This design was run with a modified .lib file in place of the original IHP SG13G2 PDK's. Gate delays, capacitances and power were changed (see the excerpt below), so these are not the results of the original IHP SG13G2. The PDK's .lef, .gds and wire RC files are unchanged.

**src/rtl/bus_cycle_seq_if.sv**
```systemverilog
// Pin-side bundle for bus_cycle_seq: cycle descriptor from the decoder, bus handshakes, and
// the status/strobe/enable outputs toward the pin ring.
interface bus_cycle_seq_if #(
    parameter int unsigned MAXCYC = 4,
    parameter int unsigned CNTW   = 3
);
    logic              cyc_load;
    logic              cyc_go6;
    logic [CNTW-1:0]   cyc_n;
    logic [MAXCYC-1:0] cyc_wr;
    logic [MAXCYC-1:0] cyc_dat;
    logic              cyc_io;
    logic              cyc_bid;
    logic              cyc_halt;
    logic              ready;
    logic              hold;
    logic              intr;

    logic              ale;
    logic              s0;
    logic              s1;
    logic              io_m_;
    logic              rd_;
    logic              wr_;
    logic              inta_;
    logic              ctl_oe;
    logic              hlda;
    logic              addr_oe_h;
    logic              addr_oe_l;
    logic              data_oe;
    logic              ir_wr;
    logic              tmp_wr;
    logic              pc_inc;
    logic              use_dat;
    logic              wait_err;
    logic [9:0]        tstate;

    modport master (
        output cyc_load, cyc_go6, cyc_n, cyc_wr, cyc_dat, cyc_io, cyc_bid, cyc_halt,
        output ready, hold, intr,
        input  ale, s0, s1, io_m_, rd_, wr_, inta_, ctl_oe, hlda, addr_oe_h, addr_oe_l,
        input  data_oe, ir_wr, tmp_wr, pc_inc, use_dat, wait_err, tstate
    );

    modport slave (
        input  cyc_load, cyc_go6, cyc_n, cyc_wr, cyc_dat, cyc_io, cyc_bid, cyc_halt,
        input  ready, hold, intr,
        output ale, s0, s1, io_m_, rd_, wr_, inta_, ctl_oe, hlda, addr_oe_h, addr_oe_l,
        output data_oe, ir_wr, tmp_wr, pc_inc, use_dat, wait_err, tstate
    );
endinterface

```
**src/rtl/bus_cycle_seq.sv**
```systemverilog
// 8085-class machine-cycle sequencer: one-hot T-state FSM, follow-on cycle queue, HOLD/HLDA,
// INA and halt exit. Define BUS_WAIT_TIMEOUT_EN to bound consecutive TW states by WAITMAX.
module bus_cycle_seq #(
    parameter int unsigned MAXCYC  = 4,
    parameter int unsigned CNTW    = 3,
    parameter int unsigned WAITMAX = 15
) (
    input logic            clk_,
    input logic            rst_,
    bus_cycle_seq_if.slave bus
);
    typedef enum logic [9:0] {
        StTr = 10'b00_0000_0001,
        StT1 = 10'b00_0000_0010,
        StT2 = 10'b00_0000_0100,
        StT3 = 10'b00_0000_1000,
        StT4 = 10'b00_0001_0000,
        StT5 = 10'b00_0010_0000,
        StT6 = 10'b00_0100_0000,
        StTh = 10'b00_1000_0000,
        StTw = 10'b01_0000_0000,
        StTt = 10'b10_0000_0000
    } state_e;

    typedef enum logic [2:0] {CyOf, CyIna, CyBih, CyBid, CyMr, CyMw, CyDr, CyDw} cyc_e;

    state_e            r_state, w_state_d;
    cyc_e              r_cyc, w_cyc_d;
    logic [CNTW-1:0]   r_rem, w_rem_d;
    logic [MAXCYC-1:0] r_wr_q, w_wr_d;
    logic [MAXCYC-1:0] r_dat_q, w_dat_d;
    logic              r_io_q, w_io_d;
    logic              r_bid_q, w_bid_d;
    logic              r_halt_q, w_halt_d;
    logic              r_int_pend, w_int_d;
    logic              w_bnd, w_tt_int, w_int_cur, w_load, w_fo_t3;
    logic              w_wait_hit, w_follow, w_no_wait;

    assign w_follow  = r_cyc inside {CyBid, CyMr, CyMw, CyDr, CyDw};
    assign w_no_wait = r_cyc inside {CyBid, CyBih};

`ifdef BUS_WAIT_TIMEOUT_EN
    logic [7:0] r_wait_cnt;

    // Hit on the WAITMAX-th consecutive TW; that TW is the last one.
    assign w_wait_hit   = (r_state == StTw) && (r_wait_cnt == 8'(WAITMAX - 1));
    assign bus.wait_err = w_wait_hit;

    always_ff @(posedge clk_ or posedge rst_) begin
        if (rst_) begin
            r_wait_cnt <= '0;
        end else if (r_state == StTw && w_state_d == StTw) begin
            r_wait_cnt <= r_wait_cnt + 8'd1;
        end else begin
            r_wait_cnt <= '0;
        end
    end
`else
    logic w_unused_waitmax;

    assign w_wait_hit       = 1'b0;
    assign bus.wait_err     = 1'b0;
    assign w_unused_waitmax = (WAITMAX != 0);
`endif

    always_comb begin
        w_state_d = r_state;
        w_bnd     = 1'b0;
        w_tt_int  = 1'b0;
        unique case (r_state)
            StTr: w_state_d = StT1;
            StT1: w_state_d = (r_cyc == CyBih) ? StTt : StT2;
            StT2, StTw: begin
                w_state_d = (bus.ready || w_no_wait || w_wait_hit) ? StT3 : StTw;
            end
            StT3: begin
                if (r_cyc inside {CyOf, CyIna}) w_state_d = StT4;
                else w_bnd = 1'b1;
            end
            StT4: begin
                if (bus.cyc_go6) w_state_d = StT5;
                else w_bnd = 1'b1;
            end
            StT5: w_state_d = StT6;
            StT6: w_bnd = 1'b1;
            StTh: begin
                if (!bus.hold) w_state_d = r_halt_q ? StTt : StT1;
            end
            StTt: begin
                if (bus.hold) begin
                    w_state_d = StTh;
                end else if (bus.intr) begin
                    w_state_d = StT1;
                    w_tt_int  = 1'b1;
                end
            end
            default: w_state_d = StTr;
        endcase
        // HOLD is only honoured between machine cycles.
        if (w_bnd) w_state_d = bus.hold ? StTh : StT1;
    end

    always_comb begin
        w_rem_d  = r_rem;
        w_wr_d   = r_wr_q;
        w_dat_d  = r_dat_q;
        w_io_d   = r_io_q;
        w_bid_d  = r_bid_q;
        w_halt_d = r_halt_q;
        w_fo_t3  = (r_state == StT3) && w_follow;
        w_load   = bus.cyc_load && ((w_state_d == StT4 && !bus.cyc_go6) || w_state_d == StT6);
        if (w_fo_t3) begin
            w_rem_d = r_rem - CNTW'(1);
            w_wr_d  = r_wr_q >> 1;
            w_dat_d = r_dat_q >> 1;
        end
        if (w_load) begin
            w_rem_d  = bus.cyc_n;
            w_wr_d   = bus.cyc_wr;
            w_dat_d  = bus.cyc_dat;
            w_io_d   = bus.cyc_io;
            w_bid_d  = bus.cyc_bid;
            w_halt_d = bus.cyc_halt;
        end
        if (w_tt_int) w_halt_d = 1'b0;

        w_int_cur = r_int_pend || w_tt_int || (w_bnd && w_rem_d == '0 && bus.intr);

        // Classify the next cycle from post-edge queue state so T1 sees it directly.
        w_cyc_d = CyOf;
        if (w_rem_d == '0) begin
            if (w_int_cur) w_cyc_d = CyIna;
            else if (w_halt_d) w_cyc_d = CyBih;
            else w_cyc_d = CyOf;
        end else if (w_bid_d) begin
            w_cyc_d = CyBid;
        end else begin
            unique case ({w_io_d, w_wr_d[0]})
                2'b00: w_cyc_d = CyMr;
                2'b01: w_cyc_d = CyMw;
                2'b10: w_cyc_d = CyDr;
                2'b11: w_cyc_d = CyDw;
            endcase
        end

        w_int_d = w_int_cur;
        if (w_state_d == StT1 && w_cyc_d == CyIna) w_int_d = 1'b0;
    end

    always_ff @(posedge clk_ or posedge rst_) begin
        if (rst_) begin
            r_state    <= StTr;
            r_cyc      <= CyOf;
            r_rem      <= '0;
            r_wr_q     <= '0;
            r_dat_q    <= '0;
            r_io_q     <= 1'b0;
            r_bid_q    <= 1'b0;
            r_halt_q   <= 1'b0;
            r_int_pend <= 1'b0;
        end else begin
            r_state    <= w_state_d;
            r_rem      <= w_rem_d;
            r_wr_q     <= w_wr_d;
            r_dat_q    <= w_dat_d;
            r_io_q     <= w_io_d;
            r_bid_q    <= w_bid_d;
            r_halt_q   <= w_halt_d;
            r_int_pend <= w_int_d;
            if (w_state_d == StT1) r_cyc <= w_cyc_d;
        end
    end

    assign bus.tstate = r_state;

    always_comb begin
        bus.ale       = 1'b0;
        bus.s0        = 1'b0;
        bus.s1        = 1'b0;
        bus.io_m_     = 1'b0;
        bus.rd_       = 1'b1;
        bus.wr_       = 1'b1;
        bus.inta_     = 1'b1;
        bus.ctl_oe    = 1'b0;
        bus.hlda      = 1'b0;
        bus.addr_oe_h = 1'b0;
        bus.addr_oe_l = 1'b0;
        bus.data_oe   = 1'b0;
        bus.ir_wr     = 1'b0;
        bus.tmp_wr    = 1'b0;
        bus.pc_inc    = 1'b0;
        bus.use_dat   = 1'b0;
        unique case (r_state)
            StT1, StT2, StTw, StT3: begin
                bus.ctl_oe    = 1'b1;
                bus.addr_oe_h = 1'b1;
                unique case (r_cyc)
                    CyOf:  {bus.io_m_, bus.s1, bus.s0} = 3'b011;
                    CyIna: {bus.io_m_, bus.s1, bus.s0} = 3'b111;
                    CyBih: {bus.io_m_, bus.s1, bus.s0} = 3'b000;
                    CyBid: {bus.io_m_, bus.s1, bus.s0} = 3'b010;
                    CyMr:  {bus.io_m_, bus.s1, bus.s0} = 3'b010;
                    CyMw:  {bus.io_m_, bus.s1, bus.s0} = 3'b001;
                    CyDr:  {bus.io_m_, bus.s1, bus.s0} = 3'b110;
                    CyDw:  {bus.io_m_, bus.s1, bus.s0} = 3'b101;
                endcase
                bus.use_dat = w_follow && r_dat_q[0];
                if (r_state == StT1) begin
                    bus.addr_oe_l = 1'b1;
                    bus.ale       = !w_no_wait;
                end else begin
                    bus.rd_     = !(r_cyc inside {CyOf, CyMr, CyDr});
                    bus.wr_     = !(r_cyc inside {CyMw, CyDw});
                    bus.inta_   = !(r_cyc == CyIna);
                    bus.data_oe = r_cyc inside {CyMw, CyDw};
                end
                if (r_state == StT2) begin
                    bus.pc_inc = (r_cyc == CyOf) || ((r_cyc inside {CyMr, CyMw}) && !r_dat_q[0]);
                end
                if (r_state == StT3) begin
                    bus.ir_wr  = r_cyc inside {CyOf, CyIna};
                    bus.tmp_wr = w_follow;
                end
            end
            StT4, StT5, StT6: begin
                bus.ctl_oe    = 1'b1;
                bus.addr_oe_h = 1'b1;
                bus.s1        = 1'b1;
                bus.s0        = 1'b1;
            end
            StTh:    bus.hlda = 1'b1;
            default: ;
        endcase
    end
endmodule

```
**src/flat_wrapper.sv**
```systemverilog
// flat-port wrapper written by rule: the top's interface ports become plain ports
module bus_cycle_seq_flat 
#(
    parameter int unsigned MAXCYC  = 4,
    parameter int unsigned CNTW    = 3,
    parameter int unsigned WAITMAX = 15
)
  (clk_, rst_, bus_cyc_load, bus_cyc_go6, bus_cyc_n, bus_cyc_wr, bus_cyc_dat, bus_cyc_io, bus_cyc_bid, bus_cyc_halt, bus_ready, bus_hold, bus_intr, bus_ale, bus_s0, bus_s1, bus_io_m_, bus_rd_, bus_wr_, bus_inta_, bus_ctl_oe, bus_hlda, bus_addr_oe_h, bus_addr_oe_l, bus_data_oe, bus_ir_wr, bus_tmp_wr, bus_pc_inc, bus_use_dat, bus_wait_err, bus_tstate);
  bus_cycle_seq_if #(.MAXCYC(MAXCYC), .CNTW(CNTW)) bus_i ();
  input logic clk_;
  input logic rst_;
  input wire logic [$bits(bus_i.cyc_load)-1:0] bus_cyc_load;
  input wire logic [$bits(bus_i.cyc_go6)-1:0] bus_cyc_go6;
  input wire logic [$bits(bus_i.cyc_n)-1:0] bus_cyc_n;
  input wire logic [$bits(bus_i.cyc_wr)-1:0] bus_cyc_wr;
  input wire logic [$bits(bus_i.cyc_dat)-1:0] bus_cyc_dat;
  input wire logic [$bits(bus_i.cyc_io)-1:0] bus_cyc_io;
  input wire logic [$bits(bus_i.cyc_bid)-1:0] bus_cyc_bid;
  input wire logic [$bits(bus_i.cyc_halt)-1:0] bus_cyc_halt;
  input wire logic [$bits(bus_i.ready)-1:0] bus_ready;
  input wire logic [$bits(bus_i.hold)-1:0] bus_hold;
  input wire logic [$bits(bus_i.intr)-1:0] bus_intr;
  output wire logic [$bits(bus_i.ale)-1:0] bus_ale;
  output wire logic [$bits(bus_i.s0)-1:0] bus_s0;
  output wire logic [$bits(bus_i.s1)-1:0] bus_s1;
  output wire logic [$bits(bus_i.io_m_)-1:0] bus_io_m_;
  output wire logic [$bits(bus_i.rd_)-1:0] bus_rd_;
  output wire logic [$bits(bus_i.wr_)-1:0] bus_wr_;
  output wire logic [$bits(bus_i.inta_)-1:0] bus_inta_;
  output wire logic [$bits(bus_i.ctl_oe)-1:0] bus_ctl_oe;
  output wire logic [$bits(bus_i.hlda)-1:0] bus_hlda;
  output wire logic [$bits(bus_i.addr_oe_h)-1:0] bus_addr_oe_h;
  output wire logic [$bits(bus_i.addr_oe_l)-1:0] bus_addr_oe_l;
  output wire logic [$bits(bus_i.data_oe)-1:0] bus_data_oe;
  output wire logic [$bits(bus_i.ir_wr)-1:0] bus_ir_wr;
  output wire logic [$bits(bus_i.tmp_wr)-1:0] bus_tmp_wr;
  output wire logic [$bits(bus_i.pc_inc)-1:0] bus_pc_inc;
  output wire logic [$bits(bus_i.use_dat)-1:0] bus_use_dat;
  output wire logic [$bits(bus_i.wait_err)-1:0] bus_wait_err;
  output wire logic [$bits(bus_i.tstate)-1:0] bus_tstate;
  assign bus_i.cyc_load = bus_cyc_load;
  assign bus_i.cyc_go6 = bus_cyc_go6;
  assign bus_i.cyc_n = bus_cyc_n;
  assign bus_i.cyc_wr = bus_cyc_wr;
  assign bus_i.cyc_dat = bus_cyc_dat;
  assign bus_i.cyc_io = bus_cyc_io;
  assign bus_i.cyc_bid = bus_cyc_bid;
  assign bus_i.cyc_halt = bus_cyc_halt;
  assign bus_i.ready = bus_ready;
  assign bus_i.hold = bus_hold;
  assign bus_i.intr = bus_intr;
  assign bus_ale = bus_i.ale;
  assign bus_s0 = bus_i.s0;
  assign bus_s1 = bus_i.s1;
  assign bus_io_m_ = bus_i.io_m_;
  assign bus_rd_ = bus_i.rd_;
  assign bus_wr_ = bus_i.wr_;
  assign bus_inta_ = bus_i.inta_;
  assign bus_ctl_oe = bus_i.ctl_oe;
  assign bus_hlda = bus_i.hlda;
  assign bus_addr_oe_h = bus_i.addr_oe_h;
  assign bus_addr_oe_l = bus_i.addr_oe_l;
  assign bus_data_oe = bus_i.data_oe;
  assign bus_ir_wr = bus_i.ir_wr;
  assign bus_tmp_wr = bus_i.tmp_wr;
  assign bus_pc_inc = bus_i.pc_inc;
  assign bus_use_dat = bus_i.use_dat;
  assign bus_wait_err = bus_i.wait_err;
  assign bus_tstate = bus_i.tstate;
  bus_cycle_seq #(.MAXCYC(MAXCYC), .CNTW(CNTW), .WAITMAX(WAITMAX)) u_core (.clk_(clk_), .rst_(rst_), .bus(bus_i));
endmodule
```
**config.mk**
```make
export PLATFORM = ihp-sg13g2
export DESIGN_NAME = bus_cycle_seq_flat
export DESIGN_NICKNAME = d
export VERILOG_FILES = /design/src/rtl/bus_cycle_seq_if.sv /design/src/rtl/bus_cycle_seq.sv /design/src/flat_wrapper.sv
export SDC_FILE = /design/constraint.sdc
export NUM_CORES = 1
export LEC_CHECK = 0
export CAP_MARGIN = 10
export CELL_PAD_IN_SITES_DETAIL_PLACEMENT = 1
export CELL_PAD_IN_SITES_GLOBAL_PLACEMENT = 1
export CORE_MARGIN = 24
export CORE_UTILIZATION = 51
export CTS_BUF_LIST = sg13g2_buf_16
export CTS_CLUSTER_SIZE = 8
export DETAILED_ROUTE_END_ITERATION = 8
export DONT_BUFFER_PORTS = 1
export GPL_TIMING_DRIVEN = 0
export HOLD_SLACK_MARGIN = 0.12
export LIB_FILES = /design/modified/sg13g2_stdcell_typ_1p20V_25C.lib
export PLACE_DENSITY = 0.93
export SLEW_MARGIN = 15
export SYNTH_ARGS = -nofsm -noshare
export SYNTH_HDL_FRONTEND = slang
export SYNTH_SLANG_ARGS = --single-unit
```
**constraint.sdc**
```tcl
create_clock -name clk_ -period 2.95 [get_ports clk_]
set_input_delay 0.1475 -clock clk_ [delete_from_list [all_inputs] [get_ports clk_]]
set_output_delay 0.1475 -clock clk_ [all_outputs]
set_load 0.1 [all_outputs]
```
**ihp-sg13g2_excerpts/config.mk**
```make
# Some lines of ihp-sg13g2/config.mk
# A value set with ?= is a default, which the design's own settings replace.
export DONT_USE_CELLS += \
sg13g2_lgcp_1 \
sg13g2_sighold \
sg13g2_slgcp_1 \
sg13g2_dfrbp_2
export MIN_ROUTING_LAYER    ?= Metal2
export MAX_ROUTING_LAYER    ?= Metal5
```
**ihp-sg13g2_excerpts/tech.lef**
```lef
# Some lines of ihp-sg13g2/lef/sg13g2_tech.lef
LAYER Metal2
  TYPE ROUTING ;
  DIRECTION VERTICAL ;
  PITCH 0.48 ;
  WIDTH 0.20 ;
END Metal2
LAYER Metal3
  TYPE ROUTING ;
  DIRECTION HORIZONTAL ;
  PITCH 0.42 ;
  WIDTH 0.20 ;
END Metal3
LAYER Metal4
  TYPE ROUTING ;
  DIRECTION VERTICAL ;
  PITCH 0.48 ;
  WIDTH 0.20 ;
END Metal4
LAYER Metal5
  TYPE ROUTING ;
  DIRECTION HORIZONTAL ;
  PITCH 0.42 ;
  WIDTH 0.20 ;
END Metal5
# Some lines of ihp-sg13g2/lef/sg13g2_stdcell.lef
SITE CoreSite
  CLASS CORE ;
  SIZE 0.48 BY 3.78 ;
END CoreSite
```
**ihp-sg13g2_excerpts/setRC.tcl**
```tcl
# Some lines of ihp-sg13g2/setRC.tcl
# Resistance in kohm and capacitance in pF, per um of wire. Final timing uses extracted values instead.
set_layer_rc -layer Metal2 -resistance 2.53519E-03 -capacitance 1.69121E-04
set_layer_rc -layer Metal3 -resistance 1.54329E-03 -capacitance 1.82832E-04
set_layer_rc -layer Metal4 -resistance 6.31424E-04 -capacitance 1.66454E-04
set_layer_rc -layer Metal5 -resistance 6.84051E-04 -capacitance 8.57431E-05
set_wire_rc -signal -resistance 2.07259E-03 -capacitance 1.73072E-04
set_wire_rc -clock -resistance 2.48603E-03 -capacitance 1.44812E-04
```
**ihp-sg13g2_excerpts/modified/cells.lib**
```liberty
/* modified .lib: these are not the original PDK's values */
/* Excerpt of the modified library that the flow read. Cells: for some kinds of gate, the type with
   the most total area after synthesis of the first run. It also covers part of the worst setup path
   after synthesis of the first run. Delay tables are given for some arcs of that path, cut to the
   rows and columns near its slews and loads. Further tables are examples, with their first few
   index points only. Everything else is left out. */
/* /design/modified/sg13g2_stdcell_typ_1p20V_25C.lib (modified) */
library (sg13g2_stdcell_typ_1p20V_25C) {
  delay_model : table_lookup;
  capacitive_load_unit (1,pf);
  leakage_power_unit : "1pW";
  time_unit : "1ns";
  voltage_unit : "1V";
  nom_voltage : 1.2;
  power_lut_template (POWER_7x7ds1) {
    variable_1 : input_transition_time;
    variable_2 : total_output_net_capacitance;
  }
  lu_table_template (TIMING_DELAY_7x7ds1) {
    variable_1 : input_net_transition;
    variable_2 : total_output_net_capacitance;
  }
  power_lut_template (passive_POWER_7x1ds1) {
    variable_1 : input_transition_time;
  }
  cell (sg13g2_a22oi_1) {
    area : 10.8486;
    cell_leakage_power : 323.555;
    pin (Y) {
      direction : "output";
      function : "!((A1*A2)+(B1*B2))";
      max_capacitance : 0.3;
      timing () {
        related_pin : "A1";
        timing_sense : negative_unate;
        timing_type : combinational;
        cell_rise (TIMING_DELAY_7x7ds1) {
          index_1 ("0.0186, 0.0966");
          index_2 ("0.001, 0.0234");
          values ( \
            "0.052453, 0.179983", \
            "0.0795672, 0.21229" \
          );
        }
      }
    }
    pin (A1) {
      direction : "input";
      capacitance : 0.00229667;
    }
    pin (A2) {
      direction : "input";
      capacitance : 0.00229081;
    }
    pin (B1) {
      direction : "input";
      capacitance : 0.00224802;
    }
    pin (B2) {
      direction : "input";
      capacitance : 0.00223139;
    }
  }
  cell (sg13g2_and4_1) {
    area : 14.5152;
    cell_leakage_power : 199.001;
    pin (X) {
      direction : "output";
      function : "(A*B*C*D)";
      max_capacitance : 0.3;
      timing () {
        related_pin : "A";
        timing_sense : positive_unate;
        timing_type : combinational;
        cell_rise (TIMING_DELAY_7x7ds1) {
          index_1 ("0.0186, 0.0966, 0.174");
          index_2 ("0.001, 0.0234, 0.039");
          values ( \
            "0.153607, 0.265478, 0.326994", \
            "0.194211, 0.307008, 0.368415", \
            "0.227374, 0.341408, 0.403225" \
          );
        }
      }
    }
    pin (A) {
      direction : "input";
      capacitance : 0.00177733;
    }
    pin (B) {
      direction : "input";
      capacitance : 0.00187184;
    }
    pin (C) {
      direction : "input";
      capacitance : 0.00186839;
    }
    pin (D) {
      direction : "input";
      capacitance : 0.00187436;
    }
  }
  cell (sg13g2_buf_1) {
    area : 7.2576;
    cell_leakage_power : 138.999;
    pin (X) {
      direction : "output";
      function : "A";
      max_capacitance : 0.3;
      timing () {
        related_pin : "A";
        timing_sense : positive_unate;
        timing_type : combinational;
        cell_fall (TIMING_DELAY_7x7ds1) {
          index_1 ("0.174, 0.3294");
          index_2 ("0.001, 0.0234, 0.039");
          values ( \
            "0.150752, 0.233754, 0.283886", \
            "0.189797, 0.278262, 0.328259" \
          );
        }
      }
    }
    pin (A) {
      direction : "input";
      capacitance : 0.00185598;
    }
  }
  cell (sg13g2_dfrbpq_1) {
    area : 48.9888;
    cell_leakage_power : 1077.19;
    pin (Q) {
      direction : "output";
      function : "IQ";
      max_capacitance : 0.3;
      timing () {
        related_pin : "CLK";
        timing_sense : non_unate;
        timing_type : rising_edge;
        cell_fall (TIMING_DELAY_7x7ds1) {
          index_1 ("0.0186, 0.0966");
          index_2 ("0.0648, 0.108");
          values ( \
            "0.288825, 0.380595", \
            "0.325153, 0.416778" \
          );
        }
      }
    }
    pin (CLK) {
      direction : "input";
      capacitance : 0.00191108;
      internal_power () {
        rise_power (passive_POWER_7x1ds1) {
          index_1 ("0.0186, 0.0966, 0.174");
          values ( \
            "0.0138085, 0.0133256, 0.0133586" \
          );
        }
      }
    }
    pin (D) {
      direction : "input";
      capacitance : 0.000979538;
    }
    pin (RESET_B) {
      direction : "input";
      capacitance : 0.0035098;
    }
    ff (IQ,IQN) {
      clear : "RESET_B'";
      clocked_on : "CLK";
      next_state : "D";
    }
  }
  cell (sg13g2_inv_1) {
    area : 5.4432;
    cell_leakage_power : 122.226;
    pin (Y) {
      direction : "output";
      function : "!(A)";
      max_capacitance : 0.3;
      timing () {
        related_pin : "A";
        timing_sense : negative_unate;
        timing_type : combinational;
        cell_rise (TIMING_DELAY_7x7ds1) {
          index_1 ("0.0966, 0.174");
          index_2 ("0.001, 0.0234");
          values ( \
            "0.0458084, 0.146486", \
            "0.0568782, 0.185185" \
          );
        }
      }
    }
    pin (A) {
      direction : "input";
      capacitance : 0.00212191;
    }
  }
  cell (sg13g2_mux2_1) {
    area : 18.144;
    cell_leakage_power : 339.948;
    pin (X) {
      direction : "output";
      function : "(!S*A0)+(S*A1)";
      max_capacitance : 0.3;
      timing () {
        related_pin : "A0";
        timing_sense : positive_unate;
        timing_type : combinational;
        cell_rise (TIMING_DELAY_7x7ds1) {
          index_1 ("0.0186, 0.0966");
          index_2 ("0.001, 0.0234");
          values ( \
            "0.0917597, 0.173782", \
            "0.133007, 0.215416" \
          );
        }
      }
      internal_power () {
        related_pin : "S";
        rise_power (POWER_7x7ds1) {
          index_1 ("0.0186, 0.0966");
          index_2 ("0.001, 0.0234");
          values ( \
            "0.00762449, 0.00794419", \
            "0.00754776, 0.00785125" \
          );
        }
      }
    }
    pin (A0) {
      direction : "input";
      capacitance : 0.00244688;
    }
    pin (A1) {
      direction : "input";
      capacitance : 0.00253846;
    }
    pin (S) {
      direction : "input";
      capacitance : 0.00444427;
    }
  }
  cell (sg13g2_nand2_1) {
    area : 7.2576;
    cell_leakage_power : 135.68;
    pin (Y) {
      direction : "output";
      function : "!(A*B)";
      max_capacitance : 0.3;
      timing () {
        related_pin : "A";
        timing_sense : negative_unate;
        timing_type : combinational;
        cell_rise (TIMING_DELAY_7x7ds1) {
          index_1 ("0.174, 0.3294, 0.6408");
          index_2 ("0.0648, 0.108");
          values ( \
            "0.299487, 0.424215", \
            "0.380026, 0.513005", \
            "0.509746, 0.670084" \
          );
        }
      }
    }
    pin (A) {
      direction : "input";
      capacitance : 0.00227988;
    }
    pin (B) {
      direction : "input";
      capacitance : 0.00235271;
    }
  }
  cell (sg13g2_nor2_1) {
    area : 7.2576;
    cell_leakage_power : 116.093;
    pin (Y) {
      direction : "output";
      function : "!(A+B)";
      max_capacitance : 0.3;
      timing () {
        related_pin : "A";
        timing_sense : negative_unate;
        timing_type : combinational;
        cell_fall (TIMING_DELAY_7x7ds1) {
          index_1 ("1.263, 2.5074");
          index_2 ("0.001, 0.0234, 0.039");
          values ( \
            "0.184296, 0.496212, 0.628945", \
            "0.237391, 0.671867, 0.864495" \
          );
        }
      }
      internal_power () {
        related_pin : "B";
        rise_power (POWER_7x7ds1) {
          index_1 ("0.0186, 0.0966, 0.174");
          index_2 ("0.001, 0.0234");
          values ( \
            "0.00270526, 0.00321125", \
            "0.00260423, 0.00290449", \
            "0.00279085, 0.0028777" \
          );
        }
      }
    }
    pin (A) {
      direction : "input";
      capacitance : 0.00261498;
    }
    pin (B) {
      direction : "input";
      capacitance : 0.00251039;
    }
  }
  cell (sg13g2_o21ai_1) {
    area : 9.072;
    cell_leakage_power : 241.882;
    pin (Y) {
      direction : "output";
      function : "!((A1+A2)*B1)";
      max_capacitance : 0.3;
      timing () {
        related_pin : "A1";
        timing_sense : negative_unate;
        timing_type : combinational;
        cell_rise (TIMING_DELAY_7x7ds1) {
          index_1 ("0.0186, 0.0966");
          index_2 ("0.001, 0.0234");
          values ( \
            "0.0554784, 0.18561", \
            "0.0791391, 0.212507" \
          );
        }
      }
    }
    pin (A1) {
      direction : "input";
      capacitance : 0.0023938;
    }
    pin (A2) {
      direction : "input";
      capacitance : 0.00237183;
    }
    pin (B1) {
      direction : "input";
      capacitance : 0.00227884;
    }
  }
  cell (sg13g2_or2_1) {
    area : 9.072;
    cell_leakage_power : 243.577;
    pin (X) {
      direction : "output";
      function : "(A+B)";
      max_capacitance : 0.3;
      timing () {
        related_pin : "B";
        timing_sense : positive_unate;
        timing_type : combinational;
        cell_fall (TIMING_DELAY_7x7ds1) {
          index_1 ("0.0966, 0.174");
          index_2 ("0.001, 0.0234");
          values ( \
            "0.156909, 0.244216", \
            "0.187058, 0.276379" \
          );
        }
      }
    }
    pin (A) {
      direction : "input";
      capacitance : 0.00182687;
    }
    pin (B) {
      direction : "input";
      capacitance : 0.00169987;
    }
  }
  cell (sg13g2_tielo) {
    area : 7.2576;
    cell_leakage_power : 83.8796;
    pin (L_LO) {
      direction : "output";
      function : "0";
    }
  }
  cell (sg13g2_xnor2_1) {
    area : 14.5152;
    cell_leakage_power : 313.575;
    pin (Y) {
      direction : "output";
      function : "!(A^B)";
      max_capacitance : 0.3;
      timing () {
        related_pin : "A";
        timing_sense : non_unate;
        timing_type : combinational;
        cell_rise (TIMING_DELAY_7x7ds1) {
          index_1 ("0.0186, 0.0966, 0.174");
          index_2 ("0.001, 0.0234");
          values ( \
            "0.0495005, 0.169638", \
            "0.0745634, 0.198911", \
            "0.090133, 0.224194" \
          );
        }
      }
    }
    pin (A) {
      direction : "input";
      capacitance : 0.00500339;
    }
    pin (B) {
      direction : "input";
      capacitance : 0.0045286;
    }
  }
}
```
(results with the modified .lib)
Cells and area after synthesis of the first run, for the excerpt's cell types.
Instances and area: dfrbpq_1 (count 28, total area 1371.7 um^2); mux2_1 (count 9, total area 163.3 um^2); nor2_1 (count 20, total area 145.2 um^2); nand2_1 (count 18, total area 130.6 um^2); o21ai_1 (count 14, total area 127.0 um^2); a22oi_1 (count 10, total area 108.5 um^2); inv_1 (count 15, total area 81.6 um^2); and4_1 (count 5, total area 72.6 um^2); buf_1 (count 6, total area 43.5 um^2); xnor2_1 (count 3, total area 43.5 um^2); or2_1 (count 4, total area 36.3 um^2); tielo (count 1, total area 7.3 um^2); other types (18) (count 71, total area 734.8 um^2); all cells (count 204, total area 3066.0 um^2).

Worst setup path after synthesis of the first run, arc by arc. OpenSTA, ideal clock, no wires.

Kind: reg2out. Clock arrival at the launching flip-flop: 0.0000 ns.

Arcs: dfrbpq_1 (timing arc CLK->Q, edge in and out rise->fall, input transition 0.0000 ns, fanout 3, load 0.1038 pF, arc delay 0.3629 ns); buf_1 (timing arc A->X, edge in and out fall->fall, input transition 0.3058 ns, fanout 10, load 0.0233 pF, arc delay 0.2710 ns); inv_1 (timing arc A->Y, edge in and out fall->rise, input transition 0.1194 ns, fanout 2, load 0.0042 pF, arc delay 0.0646 ns); nand4_1 (timing arc A->Y, edge in and out rise->fall, input transition 0.0512 ns, fanout 2, load 0.0041 pF, arc delay 0.0969 ns); or2_1 (timing arc B->X, edge in and out fall->fall, input transition 0.0967 ns, fanout 2, load 0.0048 pF, arc delay 0.1720 ns); nor3_1 (timing arc C->Y, edge in and out fall->rise, input transition 0.0462 ns, fanout 5, load 0.1088 pF, arc delay 1.2568 ns); nor2_1 (timing arc A->Y, edge in and out rise->fall, input transition 1.6782 ns, fanout 6, load 0.0139 pF, arc delay 0.4055 ns); nand2_1 (timing arc A->Y, edge in and out fall->rise, input transition 0.3553 ns, fanout 2, load 0.1019 pF, arc delay 0.5069 ns); buf_1 (timing arc A->X, edge in and out rise->rise, input transition 0.4694 ns, fanout 1, load 0.1000 pF, arc delay 0.6235 ns).

Arrival: 3.7603 ns. Data required time: 2.8025 ns. Path slack: -0.9578 ns.

(results with the modified .lib)
==> reports/metrics.cfg, run 1 <==
[status]
outcome = complete, but fails checks
violations = negative setup slack

[worst_hold_path]
hold_path.class = in2reg

[synthesis]
yosysWarnings = 1
syn-num-nets = 225
synth_seq_cells = 28
seq_area_frac_synth_pct = 44.7
synth.cell_area_um2 = 3070
avgSynthCellArea_um2 = 15.0
synth_ff_type = dfrbpq_1
synth_area_leader_cell = dfrbpq_1
synthDistinctLibCells = 30
synthTopCellsByArea = dfrbpq_1 (45%), mux2_1 (5.3%), nor2_1 (4.7%)
syn_inst = 204
synth.top_cell.area_share_pct = 44.7

[die]
core_area_um2 = 5550
rows = 19
die_w_um = 126
taps = 0
io_pins = 48
dieArea_um2 = 15800
die_y_um = 126
start_util_pct = 55.2

[grt]
antenna_found_initial = 0
grt_max_degree = 9
grt_first_pass_wirelength_um = 14500
grt_pass1_vias = 1781
overflow = 0
track_usage_pct = 8.46

[clock_tree]
htree_levels = 2
clockBufferDepth = 2
path_clk_slew_ns = 0.03
cts_buffers = 5
cts_tree = built
clk_latency_ns = 0.19
cts.sink_count = 28
cts_root_buf = buf_16

[layout]
syn_to_final_growth_pct = 25.8
drive_gt1_share_pct = 12.4
layout_common_cells = dfrbpq_1 (23), buf_1 (19), nor2_1 (17), nand2_1 (17), dlygate4sd3_1 (16)
diodes = 0
final_common_cell = dfrbpq_1
nets = 265
fin_util_pct = 69.5
layout.cells.non_filler = 242

[sta]
tightest_slew_ns = 0.993
slew_headroom_pct = 60.4
setup_viol = 3
final.setup.worst_slack_ns = -0.0798
fin_crit_sh_pct = 103
hold_violations = 0
drv_fanout = 0
slew_viol_final = 0
fin_crit_ns = 3.03
worst_clock_skew_ns = 0.00256
fmax_mhz = 330
rsz0062_at_grt = yes

[setup_path]
crit_required_ns = 2.80
cp_max_fo = 6
worst-setup-path-type = reg2out
critical_path.startpoint_type = flop
crit_path_end_kind = output port
arrival_ns = 2.88

[drt]
drt_wl_total_um = 9630
drc = 0
drt_pass1_iterations = 4
routed_via_density = 7.57
drt_iter0_markers = 182
avgRoutedWirePerCell_um = 39.8
ant_nets = 0
routed-via-count = 1832

[job]
cap_violations = 0

[placed_design]
dp_hpwl_um = 6020
port_buffers = 0
finalWeightedCongestion = 0.560
placed_cells_incl_taps = 213

[power_and_ir_drop]
powerDensity_nw_per_um2 = 481
p_leak_nw = 169
total_power_mw = 1.86
vdd_ir_drop_max_uv = 3230

worst paths after layout:
check,slack [ns],cells past startpoint,startpoint,to
setup reg to reg,0.13,7,u_core.bus.tstate[8]$_DFF_PP0_,u_core.r_dat_q[1]$_DFFE_PP0P_
min in group asynchronous,0.41,2,rst_,u_core.bus.tstate[9]$_DFF_PP0_
hold / removal,0.13,1,bus_cyc_wr[0],u_core.r_wr_q[0]$_DFF_PP0_
hold reg to reg,0.27,2,u_core.r_wr_q[3]$_DFFE_PP0P_,u_core.r_wr_q[3]$_DFFE_PP0P_
max in group asynchronous,2.07,3,rst_,u_core.r_rem[0]$_DFF_PP0_
setup / recovery,-0.08,6,u_core.bus.tstate[9]$_DFF_PP0_,bus_s1
cell usage after synthesis, types with 6 or more instances:
cell	instances
inv_1	15
nor3_1	7
dfrbpq_1	28
a21oi_1	10
o21ai_1	14
nand2_1	18
nor2b_1	10
nor2_1	20
nand3_1	8
a22oi_1	10
buf_1	6
mux2_1	9
sequential cells by signal, indices dropped and copies added, names as in the netlist:
name / cells
u_core.r_halt_q: 1
u_core.r_int_pend: 1
u_core.r_wr_q: 4
u_core.r_io_q: 1
u_core.r_dat_q: 4
u_core.bus.tstate: 10
u_core.r_cyc: 3
u_core.r_rem: 3
u_core.r_bid_q: 1
cells by family after synthesis:
kind of cell	Yosys count	synth area share, %
and+or+nand+nor	97	29.0
AOI/OAI and AO/OA	40	13.2
DFF	28	44.7
buffers and inverters	24	5.15
muxes	9	5.33
xor gates and xnor gates	5	2.37
other	1	0.237
routing by layer:
layer,global-route usage [%],routed length (um)
Metal2,23.7,4980
Metal3,10.7,3610
Metal4,1.12,969
Metal5,0,60
area by class of cell:
class / count / area, um^2
multi-input cells: 151 / 1560
inverters: 15 / 109
flip-flops and latches: 28 / 1380
repair buffers: 33 / 423
fillers: 344 / 1690
clock buffers: 5 / 227
tie cells: 1 / 7.26
plain buffers: 9 / 147
per-stage QoR:
step           setup TNS, ns  worst slack (ns)  hold WS, ns  cell area, um^2
2_1_floorplan              0            0.0648        0.234             3080
3_3_place_gp           -1.29            -0.315        0.245             3080
3_5_place_dp           -2.58            -0.509        0.252             3150
4_1_cts               -0.170           -0.0879        0.122             3840
5_1_grt               -0.674            -0.189        0.121             3860
6_report              -0.170           -0.0798        0.132             3860
where the power goes:
group | switching [mW] | total, mW | internal, mW
Clock | 0.0870 | 0.279 | 0.192
Combinational | 0.464 | 0.673 | 0.209
Sequential | 0.107 | 0.903 | 0.797
Total | 0.657 | 1.86 | 1.20
worst max-delay path, cell delays in order, from the launching register on:
cell      delay [ns]
dfrbpq_2        0.32
nor2b_1         0.24
nand4_1         0.18
or2_1           0.19
nor3_2          0.78
nor2_2          0.26
o21ai_1         0.73
repair_timing:
action,CTS,global route
resized for setup,25,5
pin swaps,6,5
endpoints found under the setup margin,11,6
endpoints found under the hold margin,17,0
hold buffers,16,0
setup buffers,6,3
Note: power is estimated with default switching activity, not from simulation.
==> inputs of run 2 (changes only) <==
Settings changed: CORE_MARGIN 24 to 25, SLEW_MARGIN 15 to 20.
(results with the modified .lib)
==> reports/metrics.cfg, run 2 (synthesis gave the netlist of run 1 again) <==
[sta]
setup_viol = 5  ; +2
worst_clock_skew_ns = 0.00343  ; +0.000869 ns
drv_fanout = 0  ; unchanged
hold_violations = 0  ; unchanged
fin_tns_setup_ns = -0.905  ; -0.735 ns
rsz0062_at_grt = yes
slew_viol_final = 0  ; unchanged
fmax_mhz = 314  ; -4.8%
tightest_slew_ns = 1.03  ; +0.0382 ns
slew_headroom_pct = 58.9  ; -1.5 points
fin_crit_ns = 3.18  ; +0.151 ns
fin_crit_sh_pct = 108  ; +5.1 points
final.setup.worst_slack_ns = -0.231  ; -0.151 ns

[status]
violations = negative setup slack
outcome = complete, but fails checks

[layout]
largest_reg_flops = 10  ; unchanged
fin_util_pct = 68.3  ; -1.2 points
drive_gt1_share_pct = 14.9  ; +2.5 points
diodes = 0  ; unchanged
nets = 271  ; +2.3%
layout.cells.non_filler = 248  ; +2.5%
final_common_cell = dfrbpq_1
syn_to_final_growth_pct = 29.3
layout_common_cells = dfrbpq_1 (23), buf_1 (19), nor2_1 (18), nand2_1 (17), dlygate4sd3_1 (16)

[clock_tree]
clk_latency_ns = 0.20  ; about the same
clockBufferDepth = 2  ; unchanged
cts.sink_count = 28  ; unchanged
cts_buffers = 5  ; unchanged
cts_root_buf = buf_16
cts_tree = built
htree_levels = 2  ; unchanged
path_clk_slew_ns = 0.03  ; about the same

[placed_design]
finalWeightedCongestion = 0.527  ; -5.9%
post-place-ws_ns = -0.517  ; -0.00812 ns
placed_cells_incl_taps = 214  ; +0.47%
dp_hpwl_um = 6070  ; +0.89%
port_buffers = 0  ; unchanged

[drt]
drt_iter0_markers = 181  ; -0.55%
metal3_wirelength_um = 3790  ; +4.9%
drt_wl_total_um = 9300  ; -3.4%
drc = 0  ; unchanged
routed-via-count = 1827  ; -0.27%
avgRoutedWirePerCell_um = 37.5  ; -5.8%
routed_via_density = 7.37  ; -2.7%
drt_pass1_iterations = 4  ; unchanged
routed.top_layer = Metal5
ant_nets = 0  ; unchanged
dr_wl_metal4_um = 641  ; -34%
wirelength_metal2_um = 4850  ; -2.6%

[setup_path]
arrival_ns = 3.03  ; +0.15 ns
critPathSlowestCell = nor3_2
path_delay_family = simple AND/OR/NAND/NOR gates
crit_required_ns = 2.80  ; about the same
cp_max_fo = 8  ; +2
slowest_delay_ns = 0.79  ; about the same
critical_path.startpoint_type = flop
cp_cell_sequence = nor2_1, nand4_1, or2_1, nor3_2, nor2_2, buf_2, o21ai_1
crit_path_end_kind = output port
worst-setup-path-type = reg2out
worst-path-buf-inv = 1  ; +1

[power_and_ir_drop]
powerDensity_nw_per_um2 = 480  ; -0.17%
p_sw_share_pct = 35.3  ; -0.12 points
seqPwrFrac_pct = 47.4  ; -1.3 points
vdd_ir_drop_max_uv = 4970  ; +54%
p_leak_nw = 184  ; +9.4%
total_power_mw = 1.90  ; +2.6%
p_sw_mw = 0.672  ; +2.3%
p_int_mw = 1.23  ; +2.8%
pwr-share-clk_pct = 14.9  ; about the same
combPwrFrac_pct = 37.6  ; +1.3 points

[die]
die_y_um = 128  ; +1.6%
taps = 0  ; unchanged
io_pins = 48  ; unchanged
die_w_um = 128  ; +1.6%
dieArea_um2 = 16300  ; +3.2%
rows = 20  ; +1
core_area_um2 = 5810  ; +4.6%
start_util_pct = 52.8  ; -2.4 points

[grt]
grt_pass1_vias = 1869  ; +4.9%
antenna_found_initial = 0  ; unchanged
overflow = 0  ; unchanged
grt_max_degree = 9  ; unchanged
track_usage_pct = 7.92  ; -0.54 points
grt_first_pass_wirelength_um = 13900  ; -4.2%

[job]
cap_violations = 0  ; unchanged

[worst_hold_path]
hold_path.class = in2reg

## run 2: routing by layer
metal,GRT usage [%],up-vias
Metal1,-,827
Metal5,0,-
Metal3,11.2,111
Metal2,21.1,885
Metal4,0.611,4
## run 2: stage by stage
stage | instance area [um^2] | hold slack, ns
finish | 3970 | 0.125
global route | 3970 | 0.120
CTS | 3910 | 0.121
detailed placement | 3160 | 0.254
global placement | 3080 | 0.247
floorplan | 3080 | 0.234
## run 2: cell type report
| class | count | area [um^2] |
|---|---|---|
| fillers | 357 | 1840 |
| multi-input cells | 151 | 1560 |
| flip-flops and latches | 28 | 1380 |
| repair buffers | 39 | 543 |
| clock buffers | 5 | 227 |
| plain buffers | 9 | 147 |
| inverters | 15 | 98.0 |
| tie cells | 1 | 7.26 |
## run 2: final timing paths
check | depth (start not counted) | to | slack, ns | startpoint
setup / recovery | 7 | bus_s0 | -0.23 | u_core.bus.tstate[5]$_DFF_PP0_
hold / removal | 1 | u_core.r_wr_q[0]$_DFF_PP0_ | 0.13 | bus_cyc_wr[0]
setup reg to reg | 7 | u_core.r_wr_q[2]$_DFFE_PP0P_ | 0.26 | u_core.bus.tstate[8]$_DFF_PP0_
hold reg to reg | 2 | u_core.r_dat_q[3]$_DFFE_PP0P_ | 0.27 | u_core.r_dat_q[3]$_DFFE_PP0P_
max in group asynchronous | 4 | u_core.r_wr_q[3]$_DFFE_PP0P_ | 1.97 | rst_
min in group asynchronous | 2 | u_core.r_io_q$_DFF_PP0_ | 0.27 | rst_
## run 2: power by group through the flow
stage	sequential, mW	clock (mW)	combinational (mW)
after floorplan	0.882	0	0.481
after global placement	0.896	0	0.547
after detailed placement	0.902	0	0.575
after CTS	0.898	0.282	0.650
after global routing	0.911	0.297	0.757
final	0.904	0.284	0.717
## run 2: timing repair
item / in CTS / in global routing
endpoints found under the hold margin: 17 / 0
setup buffers: 11 / 3
setup endpoints to repair: 10 / 7
hold buffers: 16 / 0
pin swaps: 7 / 1
gates resized for setup: 29 / 8
## run 2: worst register-to-register path, stage by stage, from the launching register on
cell and delay (ns):
dfrbpq_1 0.43, or2_1 0.29, nor4_2 0.36, and4_1 0.34, buf_1 0.61, nor2_1 0.35, nand2_1 0.12, nand2_1 0.08
==> inputs of run 3 (changes only) <==
Settings changed: CORE_UTILIZATION 51 to 43, PLACE_DENSITY 0.93 to 0.85.
Clock period 2.95 ns to 2.71 ns, I/O delays scaled along.
(results with the modified .lib)
==> reports/metrics.cfg, run 3 (synthesis gave the netlist of run 1 again) <==
[sta]
fmax_mhz = 345
tightest_slew_ns = 0.974  ; -0.0576 ns
slew_viol_final = 0  ; unchanged
slew_headroom_pct = 61.2  ; +2.3 points
fin_crit_sh_pct = 107
drv_fanout = 0  ; unchanged
worst_clock_skew_ns = 0.00211  ; -0.00132 ns
final.setup.worst_slack_ns = -0.189  ; +0.0418 ns
fin_crit_ns = 2.90
hold_violations = 0  ; unchanged
setup_viol = 5  ; unchanged
rsz0062_at_grt = yes

[setup_path]
worst-path-buf-inv = 0  ; -1
crit_start = u_core.bus.tstate[2]$_DFF_PP0_
cpMostUsedCell = or2_1
worst-setup-path-type = reg2out
slowest_delay_ns = 0.76  ; -0.03 ns
critical_path.startpoint_type = flop
crit_required_ns = 2.57  ; -0.23 ns
cp_max_fo = 5  ; -3
path_delay_family = simple AND/OR/NAND/NOR gates
arrival_ns = 2.76  ; -0.27 ns
critPathSlowestCell = nor3_2
crit_path_end_kind = output port
cp_cell_sequence = or2_1, or2_1, nor3_2, nor2_2, o21ai_1
reg2reg_setup_slack_ns = 0.43  ; +0.17 ns
r2r_start = u_core.bus.tstate[2]$_DFF_PP0_

[grt]
grt_pass1_vias = 1708  ; -8.6%
overflow = 0  ; unchanged
antenna_found_initial = 0  ; unchanged
grt_first_pass_wirelength_um = 12300  ; -12%
track_usage_pct = 6.29  ; -1.6 points
grt_max_degree = 9  ; unchanged

[power_and_ir_drop]
total_power_mw = 1.99  ; +4.6%
vdd_ir_drop_max_uv = 3620  ; -27%
p_leak_nw = 272  ; +47%
powerDensity_nw_per_um2 = 516  ; +7.4%

[clock_tree]
cts_root_buf = buf_16
cts_tree = built
path_clk_slew_ns = 0.03  ; about the same
clockBufferDepth = 2  ; unchanged
htree_levels = 2  ; unchanged
clk_latency_ns = 0.20  ; about the same
cts.sink_count = 28  ; unchanged
cts_buffers = 5  ; unchanged

[status]
outcome = complete, but fails checks
violations = negative setup slack

[layout]
largest_reg_flops = 10  ; unchanged
drive_gt1_share_pct = 13.8  ; -1.2 points
nets = 267  ; -1.5%
diodes = 0  ; unchanged
design_area_um2 = 3860  ; -2.7%
layout.cells.non_filler = 247  ; -0.40%
fin_util_pct = 57.9  ; -10 points
layout_common_cells = dfrbpq_1 (22), buf_1 (19), nor2_1 (17), nand2_1 (17), dlygate4sd3_1 (17)
final_common_cell = dfrbpq_1
syn_to_final_growth_pct = 25.9

[die]
rows = 21  ; +5.0%
core_area_um2 = 6670  ; +15%
die_y_um = 134  ; +5.4%
start_util_pct = 46.0  ; -6.8 points
taps = 0  ; unchanged
io_pins = 48  ; unchanged
die_w_um = 134  ; +5.4%
dieArea_um2 = 18100  ; +11%

[placed_design]
port_buffers = 0  ; unchanged
place_area_um2 = 3160  ; +0.23%
placed_cells_incl_taps = 214  ; unchanged
finalWeightedCongestion = 0.537  ; +2.0%
dp_hpwl_um = 6020  ; -0.90%

[worst_hold_path]
min-delay-start = bus_cyc_wr[0]
hold_path.class = in2reg

[drt]
drt_iter0_markers = 96  ; -47%
ant_nets = 0  ; unchanged
routed-via-count = 1617  ; -11%
drt_wl_total_um = 8080  ; -13%
drc = 0  ; unchanged
avgRoutedWirePerCell_um = 32.7  ; -13%
drt_pass1_iterations = 4  ; unchanged
routed_via_density = 6.55  ; -11%

[job]
cap_violations = 0  ; unchanged

-- run 3: cell count changes in the layout (fill, tap and decap cells not counted), sizes merged --
cell         before  now
inv              15   18
buf              37   32
dlygate4sd3      16   17
-- run 3: worst register-to-register path, stage delays in order, from the launching register on --
cell and delay [ns]:
dfrbpq_1 0.41, or2_1 0.27, or2_1 0.18, nor3_2 0.76
nor2_2 0.23, buf_2 0.23, nand4_1 0.07
-- run 3: through the flow --
stage	TNS, ns	worst slack [ns]	hold WS, ns
finish	-0.734	-0.189	0.137
detailed placement	-2.07	-0.412	0.236
global placement	-1.67	-0.342	0.234
floorplan	0	0.0246	0.222
CTS	-1.44	-0.319	0.122
global route	-1.60	-0.345	0.129
-- run 3: routing by layer --
layer,vias up,track usage (%),wire [um]
Metal1,814,-,-
Metal2,763,16.2,4290
Metal3,40,9.71,3600
Metal4,0,0,190
Metal5,-,0,0
-- run 3: cell type report --
class / count / area (um^2)
buffer: 9 / 149
clock buffer: 5 / 227
clock inverter: 3 / 16.3
fill: 432 / 2810
inverter: 15 / 102
multi-input combinational: 151 / 1570
sequential: 28 / 1380
tie: 1 / 7.26
timing repair buffer: 35 / 410
-- run 3: final timing paths --
check                                                       to  depth (start not counted)
worst max-delay path                                    bus_s0                          5
worst min-delay path                u_core.r_wr_q[0]$_DFF_PP0_                          1
worst max register to register  u_core.bus.tstate[0]$_DFF_PP1_                          6
worst min register to register   u_core.r_dat_q[1]$_DFFE_PP0P_                          2
max in group asynchronous       u_core.bus.tstate[2]$_DFF_PP0_                          3
min in group asynchronous       u_core.bus.tstate[9]$_DFF_PP0_                          3
-- run 3: where the power goes --
part	internal [mW]	switching, mW	total (mW)
sequential	0.868	0.110	0.978
combinational	0.229	0.471	0.700
clock	0.213	0.101	0.314
-- run 3: timing repair --
action,4_1_cts,5_1_grt
setup buffers,8,2
hold endpoints to repair,18,0
endpoints found under the setup margin,11,10
cloned,0,0
hold buffers,17,0
gates resized for setup,25,6
pin swaps,7,8
